--- config.mk ---
export PLATFORM = ihp-sg13g2
export DESIGN_NAME = uart_tx_msg_serializer
export DESIGN_NICKNAME = d
export VERILOG_FILES = /design/src/rtl/uart_tx_msg_serializer.sv
export SDC_FILE = /design/constraint.sdc
export NUM_CORES = 1
export LEC_CHECK = 0
export BUFFER_PORTS_ARGS = -buffer_cell sg13g2_buf_2
export CAP_MARGIN = 10
export CORE_ASPECT_RATIO = 1.4
export CORE_MARGIN = 17
export CORE_UTILIZATION = 53
export CTS_CLUSTER_SIZE = 8
export DETAILED_ROUTE_END_ITERATION = 10
export HOLD_SLACK_MARGIN = 0.02
export PLACE_DENSITY_LB_ADDON = 0.2
export SYNTH_ARGS = -nofsm -noshare
export SYNTH_HDL_FRONTEND = slang
export SYNTH_SLANG_ARGS = --single-unit
--- constraint.sdc ---
create_clock -name clk -period 1.6 [get_ports clk]
set_clock_uncertainty 0.15 [all_clocks]
set_input_delay 0.24 -clock clk [delete_from_list [all_inputs] [get_ports clk]]
set_output_delay 0.24 -clock clk [all_outputs]
set_load 0.02 [all_outputs]
--- src/rtl/uart_tx_msg_serializer.sv ---
// Message serializer: fetches MSG_LEN ROM characters and sends each as an 8N1 UART frame.
// Define UART_TX_PARITY_EN to insert an even-parity bit between data and stop.
module uart_tx_msg_serializer #(
  parameter int unsigned CLK_FREQ = 50000000,
  parameter int unsigned BAUD     = 9600,
  parameter int unsigned WIDTH    = 8,
  parameter int unsigned MSG_LEN  = 84
) (
  input  logic             clk,
  input  logic             rst,
  input  logic             start,
  input  logic [WIDTH-1:0] data_in,
  output logic             increment,
  output logic             tx,
  output logic             busy,
  output logic             done
);

  localparam int unsigned CLKS_PER_BIT = CLK_FREQ / BAUD;
  localparam int unsigned BaudW = $clog2(CLKS_PER_BIT);
  localparam int unsigned BitW  = (WIDTH > 1) ? $clog2(WIDTH) : 1;
  localparam int unsigned CharW = (MSG_LEN > 1) ? $clog2(MSG_LEN) : 1;
  localparam logic [BaudW-1:0] BaudLast = BaudW'(CLKS_PER_BIT - 1);
  localparam logic [BitW-1:0]  BitLast  = BitW'(WIDTH - 1);
  localparam logic [CharW-1:0] CharLast = CharW'(MSG_LEN - 1);

  typedef enum logic [2:0] {
    StIdle,
    StLoad,
    StStart,
    StData,
`ifdef UART_TX_PARITY_EN
    StParity,
`endif
    StStop
  } state_e;

  state_e             state_q, state_d;
  logic [BaudW-1:0]   baud_q, baud_d;
  logic [BitW-1:0]    bit_q, bit_d;
  logic [CharW-1:0]   char_q, char_d;
  logic [WIDTH-1:0]   shift_q, shift_d;
  logic               tx_q, tx_d;
  logic               busy_q, busy_d;
  logic               done_q, done_d;
  logic               inc_q, inc_d;
  logic               baud_end;
`ifdef UART_TX_PARITY_EN
  logic               parity_q, parity_d;
`endif

  assign baud_end = (baud_q == BaudLast);

  always_ff @(posedge clk or negedge rst) begin
    if (!rst) begin
      state_q  <= StIdle;
      baud_q   <= '0;
      bit_q    <= '0;
      char_q   <= '0;
      shift_q  <= '0;
      tx_q     <= 1'b1;
      busy_q   <= 1'b0;
      done_q   <= 1'b0;
      inc_q    <= 1'b0;
`ifdef UART_TX_PARITY_EN
      parity_q <= 1'b0;
`endif
    end else begin
      state_q  <= state_d;
      baud_q   <= baud_d;
      bit_q    <= bit_d;
      char_q   <= char_d;
      shift_q  <= shift_d;
      tx_q     <= tx_d;
      busy_q   <= busy_d;
      done_q   <= done_d;
      inc_q    <= inc_d;
`ifdef UART_TX_PARITY_EN
      parity_q <= parity_d;
`endif
    end
  end

  always_comb begin
    state_d = state_q;
    unique case (state_q)
      StIdle:   if (start) state_d = StLoad;
      StLoad:   state_d = StStart;
      StStart:  if (baud_end) state_d = StData;
      StData: begin
        if (baud_end && bit_q == BitLast) begin
`ifdef UART_TX_PARITY_EN
          state_d = StParity;
`else
          state_d = StStop;
`endif
        end
      end
`ifdef UART_TX_PARITY_EN
      StParity: if (baud_end) state_d = StStop;
`endif
      StStop:   if (baud_end) state_d = (char_q == CharLast) ? StIdle : StLoad;
      default:  state_d = StIdle;
    endcase
  end

  // Datapath counters: baud counter restarts on every state change so bit periods never jitter.
  always_comb begin
    baud_d  = baud_q + 1'b1;
    bit_d   = bit_q;
    char_d  = char_q;
    shift_d = shift_q;
`ifdef UART_TX_PARITY_EN
    parity_d = parity_q;
`endif
    if (state_d != state_q || baud_end || state_q == StIdle) baud_d = '0;
    if (state_d != StData) begin
      bit_d = '0;
    end else if (state_q == StData && baud_end) begin
      bit_d = bit_q + 1'b1;
    end
    if (state_q == StIdle && start) begin
      char_d = '0;
    end else if (state_q == StStop && baud_end && char_q != CharLast) begin
      char_d = char_q + 1'b1;
    end
    if (state_q == StLoad) begin
      shift_d = data_in;
`ifdef UART_TX_PARITY_EN
      parity_d = ^data_in;
`endif
    end else if (state_q == StData && baud_end) begin
      shift_d = shift_q >> 1;
    end
  end

  // Outputs are decoded from the next state and registered, so they line up with state_q.
  always_comb begin
    tx_d   = 1'b1;
    busy_d = (state_d != StIdle);
    inc_d  = (state_d == StLoad);
    done_d = (state_q == StStop) && (state_d == StIdle);
    unique case (state_d)
      StStart:  tx_d = 1'b0;
      StData:   tx_d = shift_d[0];
`ifdef UART_TX_PARITY_EN
      StParity: tx_d = parity_q;
`endif
      default:  tx_d = 1'b1;
    endcase
  end

  assign tx        = tx_q;
  assign busy      = busy_q;
  assign done      = done_q;
  assign increment = inc_q;

endmodule

======== Yosys cells after proc, flatten, opt, wreduce, memory -nomap -nowiden ========
Cells that the tools add are included.
word-level totals
  register bits after elaboration ......... 38
  logic and storage cells ................. 54
cells by class
  add/subtract/negate cells ............... 3
  equal/unequal tests ..................... 13
  muxes and demuxes ....................... 14
  reduce and logical (&&, ||, !) cells .... 14
operator list
  kind                                                                      count
  3-bit two-way mux                                                         6
  8-bit two-way mux                                                         2
  3-bit one-hot mux with 5 select lines                                     1
  7-bit two-way mux                                                         2
  13-bit by 1-bit adder with 13-bit output (second input constant)          1
  13-bit == test (second input constant)                                    1
  13-bit two-way mux                                                        1
  3-bit by 2-bit == test with 1-bit output (second input constant)          4
  7-bit by 1-bit adder with 7-bit output (second input constant)            1
  7-bit == test (second input constant)                                     1
  7-bit inequality test (second input constant)                             1
  3-bit by 1-bit == test with 1-bit output (second input constant)          2
  3-bit == test (second input constant)                                     2
  1-bit logical AND                                                         6
  3-bit logical NOT                                                         2
  2-bit nonzero test                                                        3
  3-bit by 1-bit adder with 3-bit output (second input constant)            1
  3-bit by 2-bit inequality test with 1-bit output (second input constant)  1
  3-bit inequality test                                                     1
  3-bit nonzero test                                                        1
  1-bit logical OR                                                          2
  1-bit one-hot mux with 2 select lines                                     1
  1-bit two-way mux                                                         1

======== Longest topological paths before layout ========
Gate-level depths: netlist of the first run.
  depth after elaboration ................. 8
  mapped depth ............................ 8
  mapped depth without buffers ............ 7

======== Least setup slack after synthesis of the first run ========
Ideal clock, no wire load.
  path kind ............................... reg-to-reg
  from .................................... register baud_q[0]
  to ...................................... register inc_q (netlist: increment)
  arrival time ............................ 1.225 ns
  data required time ...................... 1.326 ns
  path slack .............................. 0.101 ns
  cell stages (with the launch flop) ...... 9
  path through ............................ dfrbpq_1 -> and4_2 -> and4_2 -> and2_2 -> buf_8 -> nand4_1 -> o21ai_1 -> inv_2 -> nor2_2
on the way
  longest elaborated chain between the ends .. 5
  elaborated cells on any way between the ends .. 7
  classes of those cells .................. eq/ne (2); mux (4); reduce/logical (1)
ends and longest elaborated chain
  item                                          line  RTL
  from (decl)                                   39    logic [BaudW-1:0] baud_q, baud_d;
  from (signal assigned)                        70    baud_q <= baud_d;
  13-bit == test (*)                            52    assign baud_end = (baud_q == BaudLast);
  1-bit logical AND                             91    if (baud_end && bit_q == BitLast) begin
  3-bit two-way mux                             91
  3-bit one-hot mux with 5 select lines (*)     86    unique case (state_q)
  via state_d[1]                                38    state_e state_q, state_d;
  3-bit by 1-bit == test with 1-bit output (*)  141   inc_d = (state_d == StLoad);
  via inc_d                                     46    logic inc_q, inc_d;
  to (signal assigned)                          77    inc_q <= inc_d;
  to (decl)                                     46
The timed path passes the listed nets; every way through them passes the cells marked *.
A chain may end at the register's enable or synchronous reset.

======== Worst setup path in the final report of the first run ========
  from .................................... register baud_q[2]
  to ...................................... register tx_q (netlist: tx)
on the way
  longest elaborated chain between the ends .. 6
  elaborated cells on any way between the ends .. 12
  classes of those cells .................. eq/ne (3); mux (7); reduce/logical (2)
ends and longest elaborated chain
  item                                       line  RTL
  13-bit == test (*)                         52
  1-bit logical AND                          91
  3-bit two-way mux                          91
  3-bit one-hot mux with 5 select lines (*)  86
  via state_d[0]                             38
  3-bit by 2-bit == test with 1-bit output   143   unique case (state_d)
  1-bit one-hot mux with 2 select lines (*)  143
  to (signal assigned)                       74    tx_q <= tx_d;
  to (decl)                                  43    logic tx_q, tx_d;
The timed path passes the listed nets; every way through them passes the cells marked *. The select of a mux whose other input is x is not followed.

==> impl_metrics.py, run 1 <==
metrics = {
    "run_status": {
        "status": "finished, final reports clean",
    },
    "clocking": {
        "cts_tree": "done",
        "cts-root-buf": "buf_4",
        "hold_buffers": 0,
        "cts-buffers-inserted": 9,
        "cts_sinks": 38,
        "clock_path_buffers": 2,
        "htreeDepth": 3,
        "path_clk_slew_ns": 0.04,
        "clk_latency_ns": 0.22,
    },
    "setup_path": {
        "endpoint_kind": "flop",
        "cp-start-kind": "flop",
        "critical_path.max_stage_delay_ns": 0.24,
        "cp.arrival_ns": 1.49,
        "crit_fanout": 8,
        "path_buf_inv": 1,
        "crit_required_ns": 1.54,
        "worst_path_most_repeated_cell": "and4_2",
        "critPathTopFamily": "simple AND/OR/NAND/NOR gates",
        "crit_path_top_delay_cell": "and4_2",
        "crit_chain": "and4_2 > and4_2 > and4_2 > buf_1 > nor2_1 > o21ai_1 > a21oi_1",
        "criticalPathCategory": "flop to flop",
    },
    "route": {
        "drt_wl_total_mm": 4.99,
        "detail-route-antenna-nets": 0,
        "wl_metal2_mm": 3.04,
        "wl_metal3_mm": 1.82,
        "vias": 1405,
        "drtIter0Drc": 74,
        "wl_per_cell_um": 21.5,
        "drtPass1Iterations": 4,
        "drt-vias-per-instance": 6.06,
        "wl_metal4_um": 129,
        "drcViolationCount": 0,
    },
    "power": {
        "irDropWorstVdd_mv": 4.71,
        "power_density_nw_per_um2": 462,
        "p_leak_nw": 165,
        "power.total_mw": 1.72,
    },
    "sta": {
        "setup_ws_ns": 0.0571,
        "tightest_slew_ns": 0.359,
        "drv_slew": 0,
        "hold_violations": 0,
        "fin_crit_sh_pct": 96.4,
        "slew_headroom_pct": 85.7,
        "fmax_ghz": 0.648,
        "setup_viol": 0,
        "drv_fanout": 0,
        "hold_ws_ns": 0.0417,
        "period_needed_ns": 1.54,
    },
    "global_routing": {
        "grt_pass1_vias": 1442,
        "grtUsageTotal_pct": 5.76,
        "antenna_found_initial": 0,
        "grt.overflow.total": 0,
        "grt_pass1_wl_mm": 8.31,
        "grt_max_degree": 9,
    },
    "cells_and_area": {
        "final_nets": 243,
        "n_antenna_cell": 0,
        "utilization_pct": 61.0,
        "area.growth.synth_to_final_pct": 9.63,
        "drive_above_1_share_pct": 14.2,
    },
    "yosys": {
        "synth_top_area_share_pct": 54.9,
        "synth_flop_cell": "dfrbpq_1",
        "synthCells": 193,
        "yosysUniqueCellTypes": 30,
        "ys_seq_area_share_pct": 54.9,
        "synth.avg_cell_area_um2": 17.6,
        "synth-seq-cells": 38,
        "synth_area_leaders": "dfrbpq_1, nor2_1, nand2_1",
        "syn_area_um2": 3390,
        "synth_top_area_cell": "dfrbpq_1",
        "ys_warn_count": 1,
        "syn_nets": 204,
    },
    "die": {
        "num_tap_cells": 0,
        "core_um2": 6100,
        "rows": 24,
        "io_pins": 15,
        "die-area_um2": 13100,
        "die_h_um": 129,
        "die_width_um": 102,
        "start_util_pct": 55.6,
    },
    "placement": {
        "port_buffers": 14,
        "dp_slack_ns": 0.0415,
        "place_congestion": 0.454,
        "dp_hpwl_mm": 3.81,
    },
    "hold_path": {
        "hp-class": "input pin to flop",
    },
    "run": {
        "maxCapViolCount": 0,
    },
}
## layout make-up
cell class | instances | area, um^2
clock inverter | 2 | 10.9
inverter | 8 | 45.4
sequential | 38 | 1860
multi-input combinational | 140 | 1390
fill | 325 | 2380
clock buffer | 9 | 131
timing repair buffer | 35 | 281
## worst paths after layout
kind	from	to	slack, ns	cells past startpoint
worst min register to register	shift_q[2]	shift_q[2]	0.14	2
worst max register to register	baud_q[2]	tx	0.06	7
min in group asynchronous	rst	baud_q[1]	0.11	1
worst max-delay path	baud_q[2]	tx	0.06	7
max in group asynchronous	rst	state_q[2]	0.79	3
worst min-delay path	data_in[7]	shift_q[7]	0.04	3
## Yosys cell counts (2+ instances only)
library cell / number
inv_1: 7
nand3_1: 7
buf_4: 4
nand2_1: 23
o21ai_1: 8
a21oi_1: 7
and2_1: 4
and4_1: 2
mux2_1: 2
nor2_1: 28
and4_2: 2
nand4_1: 9
nor3_1: 3
dfrbpq_1: 38
a22oi_1: 6
nor2b_1: 8
xor2_1: 11
nand2b_1: 4
xnor2_1: 9
## metal layers
layer,share of wire (%),GRT usage (%)
Metal5,0,0
Metal4,2.6,0.158
Metal3,37,7.50
Metal2,61,17.1
## sequential cells by signal, summed over array words and instances, names as in the netlist
register,cells
baud_q,13
bit_q,3
busy,1
char_q,7
done,1
increment,1
shift_q,8
state_q,3
tx,1
## what timing repair did
action / 4_1_cts / 5_1_grt
setup buffers: 0 / 4
resized for setup: 0 / 1
setup endpoints to repair: 0 / 10
endpoints found under the hold margin: 0 / 0
## tightest hold or removal path: stages
cell     delay [ns]
buf_2          0.06
nand2_1        0.03
o21ai_1        0.04
## cell families (layout without fill, tap and decap cells)
kind of cell | count (synthesis) | count (layout) | synth area share (%)
multiplexers | 2 | 2 | 1.07
AND/OR/NAND/NOR | 97 | 97 | 25.3
buffers and inverters | 15 | 54 | 4.23
AO/OA/AOI/OAI | 21 | 21 | 5.93
flip-flops | 38 | 38 | 54.9
XOR/XNOR | 20 | 20 | 8.56
## through the flow
| step | std cells | setup TNS, ns | cell area [um^2] |
|---|---|---|---|
| 6_report | 232 | 0 | 3720 |
| 5_1_grt | 232 | -0.00800 | 3720 |
| 4_1_cts | 228 | 0 | 3690 |
| 3_5_place_dp | 217 | 0 | 3550 |
| 3_3_place_gp | 217 | 0 | 3550 |
| 2_1_floorplan | 193 | 0 | 3390 |
## report_power, final
| part | switching [mW] | internal [mW] |
|---|---|---|
| registers | 0.00723 | 1.27 |
| clock network | 0.197 | 0.209 |
| logic | 0.0210 | 0.0174 |
| total | 0.225 | 1.49 |
## cells in the final DEF (no fill, tap or decap), drive strengths merged
master,n
a22oi,6
and2,5
dfrbpq,38
xor2,11
nor4,2
or2,1
nand4,9
nand2,23
mux2,2
inv,10
nand3,7
a21oi,7
xnor2,9
nand2b,5
nor2,29
nor2b,8
and3,1
buf,44
and4,4
o21ai,8
nor3,3
Note: power is estimated with default switching activity, not from simulation.
==> run 2: changes to the inputs <==
--- a/config.mk
+++ b/config.mk
@@ -8,7 +8,6 @@
 export BUFFER_PORTS_ARGS = -buffer_cell sg13g2_buf_2
 export CAP_MARGIN = 10
 export CORE_ASPECT_RATIO = 1.4
-export CORE_MARGIN = 17
 export CORE_UTILIZATION = 53
 export CTS_CLUSTER_SIZE = 8
 export DETAILED_ROUTE_END_ITERATION = 10
==> impl_metrics.py, run 2 (synthesized netlist as in run 1, its figures left out) <==
metrics = {
    "run_status": {
        "status": "finished, final reports clean",
    },
    "sta": {
        "tightest_slew_ns": 0.354,
        "hold_violations": 0,
        "hold_ws_ns": 0.0566,
        "drv_fanout": 0,
        "slew_headroom_pct": 85.9,
        "setup_tns_ns": 0,
        "rsz0062_at_grt": "false",
        "fin_crit_sh_pct": 95.5,
        "setup_viol": 0,
        "period_needed_ns": 1.53,
        "fmax_ghz": 0.655,
        "drv_slew": 0,
    },
    "cells_and_area": {
        "fillers": 327,
        "drive_above_1_share_pct": 15.7,
        "largestRegisters": "baud_q x13, shift_q x8, char_q x7",
        "max_flop_register": "baud_q",
        "n_antenna_cell": 0,
        "final_common_cell": "dfrbpq_1",
        "finalNonFillerCells": 230,
        "area.growth.synth_to_final_pct": 9.84,
        "layout_common_cells": "dfrbpq_1, nor2_1, nand2_1",
        "final_nets": 241,
        "largest_reg_flops": 13,
    },
    "die": {
        "die_width_um": 103,
        "rows": 24,
        "num_tap_cells": 0,
        "core_um2": 6100,
        "start_util_pct": 55.6,
        "die-area_um2": 13300,
        "die_h_um": 130,
        "io_pins": 15,
    },
    "global_routing": {
        "grt_pass1_wl_mm": 8.43,
        "grt_pass1_vias": 1447,
        "grt_max_degree": 9,
        "grtUsageTotal_pct": 5.82,
        "antenna_found_initial": 0,
        "grt.overflow.total": 0,
    },
    "route": {
        "drt_wl_total_mm": 5.11,
        "drcViolationCount": 0,
        "detail-route-antenna-nets": 0,
        "wl_per_cell_um": 22.2,
        "top_layer": "Metal4",
        "drt-vias-per-instance": 6.00,
        "vias": 1381,
        "wl_metal3_mm": 1.91,
        "wl_metal4_um": 169,
        "drtIter0Drc": 80,
        "drtPass1Iterations": 4,
        "wl_metal2_mm": 3.03,
    },
    "run": {
        "maxCapViolCount": 0,
    },
    "setup_path": {
        "cp.arrival_ns": 1.45,
        "cp-endpoint": "bit_q[1]",
        "worst_path_most_repeated_cell": "and4_2",
        "cp-start-kind": "flop",
        "critical_path.max_stage_delay_ns": 0.24,
        "r2r_end": "bit_q[1]",
        "crit_chain": "and4_2 > and4_2 > and4_2 > nor2b_2 > o21ai_1 > o21ai_1",
        "crit_required_ns": 1.52,
        "rrSetupSlack_ns": 0.07,
        "criticalPathCategory": "flop to flop",
        "crit_path_top_delay_cell": "and4_2",
        "r2r-start": "baud_q[2]",
        "endpoint_kind": "flop",
        "cp-startpoint": "baud_q[2]",
        "crit_fanout": 8,
        "r2r_cells": 6,
    },
    "clocking": {
        "clock_path_buffers": 2,
        "path_clk_slew_ns": 0.04,
        "cts-buffers-inserted": 9,
        "clk_latency_ns": 0.22,
        "cts_sinks": 38,
        "htreeDepth": 3,
        "cts_tree": "done",
        "cts-root-buf": "buf_4",
    },
    "placement": {
        "port_buffers": 14,
        "dp_hpwl_mm": 3.77,
        "dpl.cell_count": 215,
        "place_congestion": 0.456,
    },
    "power": {
        "p_leak_nw": 164,
        "power_density_nw_per_um2": 464,
        "irDropWorstVdd_mv": 5.92,
    },
    "hold_path": {
        "hp-class": "input pin to flop",
        "min_from": "data_in[3]",
    },
}
-- run 2: what timing repair did --
action	in CTS	in global routing
endpoints found under the hold margin	1	0
resized for setup	1	3
hold buffers	1	0
setup buffers	0	3
pin swaps	0	3
setup endpoints to repair	1	9
-- run 2: worst min path at each step --
stage                 end  slack, ns  cells past startpoint
2_1_floorplan  shift_q[1]       0.12                      2
3_3_place_gp   shift_q[4]       0.13                      2
3_5_place_dp   shift_q[3]       0.13                      2
4_1_cts        shift_q[3]       0.05                      3
5_1_grt        shift_q[4]       0.04                      3
6_report       shift_q[3]       0.06                      3
-- run 2: area by class of cell --
class	instances	area, um^2	area share (%)
sequential	38	1860	50.0
multi-input combinational	140	1400	37.6
timing repair buffer	33	278	7.45
clock buffer	9	131	3.51
inverter	8	45.4	1.22
clock inverter	2	10.9	0.292
-- run 2: metal layers --
metal,GRT usage [%],vias up
Metal3,7.58,23
Metal5,0,-
Metal1,-,750
Metal2,16.8,608
Metal4,0.144,0
-- run 2: metrics by stage --
step	instance area, um^2	util, %	worst slack (ns)	total power [mW]
after global routing	3720	61.1	0.00806	1.78
after CTS	3690	60.6	0.0201	1.74
after global placement	3530	57.9	0.0737	1.32
final	3720	61.1	0.0725	1.73
after detailed placement	3530	57.9	0.0326	1.32
after floorplan	3390	-	0.101	1.30
-- run 2: critical path: cells and delay by family (launching register included) --
family           cells  cell delay [ns]
AND/OR/NAND/NOR      4             0.81
flip-flops           1             0.22
AO/OA/AOI/OAI        2             0.20
-- run 2: power by group --
part | switching (mW) | internal (mW)
Clock | 0.206 | 0.210
Combinational | 0.0210 | 0.0183
Sequential | 0.00695 | 1.27
==> run 3: changes to the inputs <==
--- a/config.mk
+++ b/config.mk
@@ -8,6 +8,7 @@
 export BUFFER_PORTS_ARGS = -buffer_cell sg13g2_buf_2
 export CAP_MARGIN = 10
 export CORE_ASPECT_RATIO = 1.4
+export CORE_MARGIN = 25
 export CORE_UTILIZATION = 53
 export CTS_CLUSTER_SIZE = 8
 export DETAILED_ROUTE_END_ITERATION = 10
==> impl_metrics.py, run 3 (synthesized netlist as in run 1, its figures left out) <==
metrics = {
    "cells_and_area": {
        "final_common_cell": "dfrbpq_1",
        "fin_area_um2": 3710,
        "final_nets": 239,
        "layout_common_cells": "dfrbpq_1, nor2_1, nand2_1",
        "area.growth.synth_to_final_pct": 9.47,
        "n_antenna_cell": 0,
        "largestRegisters": "baud_q x13, shift_q x8, char_q x7",
        "max_flop_register": "baud_q",
        "largest_reg_flops": 13,
        "drive_above_1_share_pct": 15.4,
    },
    "die": {
        "die_h_um": 145,
        "rows": 24,
        "start_util_pct": 56.0,
        "num_tap_cells": 0,
        "core_um2": 6050,
        "io_pins": 15,
        "die_width_um": 118,
        "die-area_um2": 17000,
    },
    "sta": {
        "slew_headroom_pct": 86.7,
        "period_needed_ns": 1.50,
        "hold_violations": 0,
        "rsz0062_at_grt": "false",
        "drv_slew": 0,
        "drv_fanout": 0,
        "tightest_slew_ns": 0.334,
        "setup_viol": 0,
        "fin_crit_sh_pct": 93.7,
        "fmax_ghz": 0.667,
        "setup_tns_ns": 0,
    },
    "global_routing": {
        "grt_pass1_wl_mm": 8.15,
        "grtUsageTotal_pct": 4.29,
        "grt_pass1_vias": 1393,
        "grt_max_degree": 9,
        "grt.overflow.total": 0,
        "antenna_found_initial": 0,
    },
    "clocking": {
        "htreeDepth": 3,
        "cts-root-buf": "buf_4",
        "cts_tree": "done",
        "hold_buffers": 0,
        "clock_path_buffers": 2,
        "cts-buffers-inserted": 9,
        "cts_sinks": 38,
        "clk_latency_ns": 0.22,
        "path_clk_slew_ns": 0.04,
        "postCtsSetupBuffers": 0,
    },
    "power": {
        "switchingPower_mw": 0.223,
        "power_density_nw_per_um2": 462,
        "p_int_mw": 1.49,
        "p_seq_share_pct": 74.2,
        "combPwrFrac_pct": 2.2,
        "irDropWorstVdd_mv": 4.20,
        "p_leak_nw": 165,
        "switching_share_pct": 13.0,
        "power_frac_clock_pct": 23.6,
    },
    "route": {
        "drtIter0Drc": 73,
        "drt-vias-per-instance": 6.04,
        "drt_wl_total_mm": 4.96,
        "drcViolationCount": 0,
        "wl_per_cell_um": 21.8,
        "vias": 1376,
        "drtPass1Iterations": 4,
        "detail-route-antenna-nets": 0,
    },
    "run": {
        "maxCapViolCount": 0,
    },
    "run_status": {
        "status": "finished, final reports clean",
    },
    "setup_path": {
        "crit_fanout": 5,
        "cp.arrival_ns": 1.44,
        "cp-start-kind": "flop",
        "criticalPathCategory": "flop to flop",
        "crit_required_ns": 1.55,
        "rrSetupSlack_ns": 0.10,
        "endpoint_kind": "flop",
    },
    "hold_path": {
        "hp-class": "input pin to flop",
    },
    "placement": {
        "port_buffers": 14,
        "dp_hpwl_mm": 3.87,
        "place_congestion": 0.474,
        "postPlaceCellArea_um2": 3560,
    },
}
-- run 3: metal layers --
metal,wire (um),vias to the layer above,GRT usage (%)
Metal1,-,749,-
Metal2,2980,596,11.7
Metal3,1890,31,6.12
Metal4,85,0,0
Metal5,0,-,0
-- run 3: stage by stage --
step	instances	power, mW	utilization, %	hold WS, ns	setup slack (ns)
6_report	228	1.72	61.3	0.0529	0.101
5_1_grt	228	1.77	61.3	0.0361	0.0193
4_1_cts	228	1.73	61.2	0.0438	0.0358
3_5_place_dp	217	1.33	58.8	0.131	0.0522
3_3_place_gp	217	1.32	58.8	0.126	0.106
2_1_floorplan	193	1.30	-	0.116	0.101
-- run 3: worst paths after layout --
path,endpoint,start,cells past startpoint
max,bit_q[0],baud_q[2],7
min,shift_q[3],data_in[3],3
max reg2reg,bit_q[0],baud_q[2],7
min reg2reg,shift_q[5],shift_q[5],2
max in group asynchronous,char_q[2],rst,2
min in group asynchronous,baud_q[6],rst,2
-- run 3: cell type report --
type	instances	area, um^2
clock buffer	9	131
multi-input combinational	140	1390
clock inverter	2	10.9
fill	317	2340
sequential	38	1860
timing repair buffer	31	269
inverter	8	45.4
-- run 3: what timing repair did --
item,CTS,global route
resized for setup,0,3
setup endpoints to repair,0,12
endpoints found under the hold margin,0,0
-- run 3: critical path, stage by stage (launching register included) --
cell and delay, ns:
dfrbpq_2 0.21, and4_2 0.21, and4_2 0.22, and4_1 0.16, buf_1 0.11, nor2b_1 0.17, nor2_1 0.07, a21oi_1 0.08
-- run 3: power by group through the flow --
stage	Clock [mW]	Sequential (mW)	Combinational, mW
floorplan	0	1.29	0.0130
global route	0.458	1.27	0.0436
detailed placement	0	1.29	0.0387
CTS	0.416	1.27	0.0388
global placement	0	1.29	0.0364
finish	0.404	1.27	0.0383
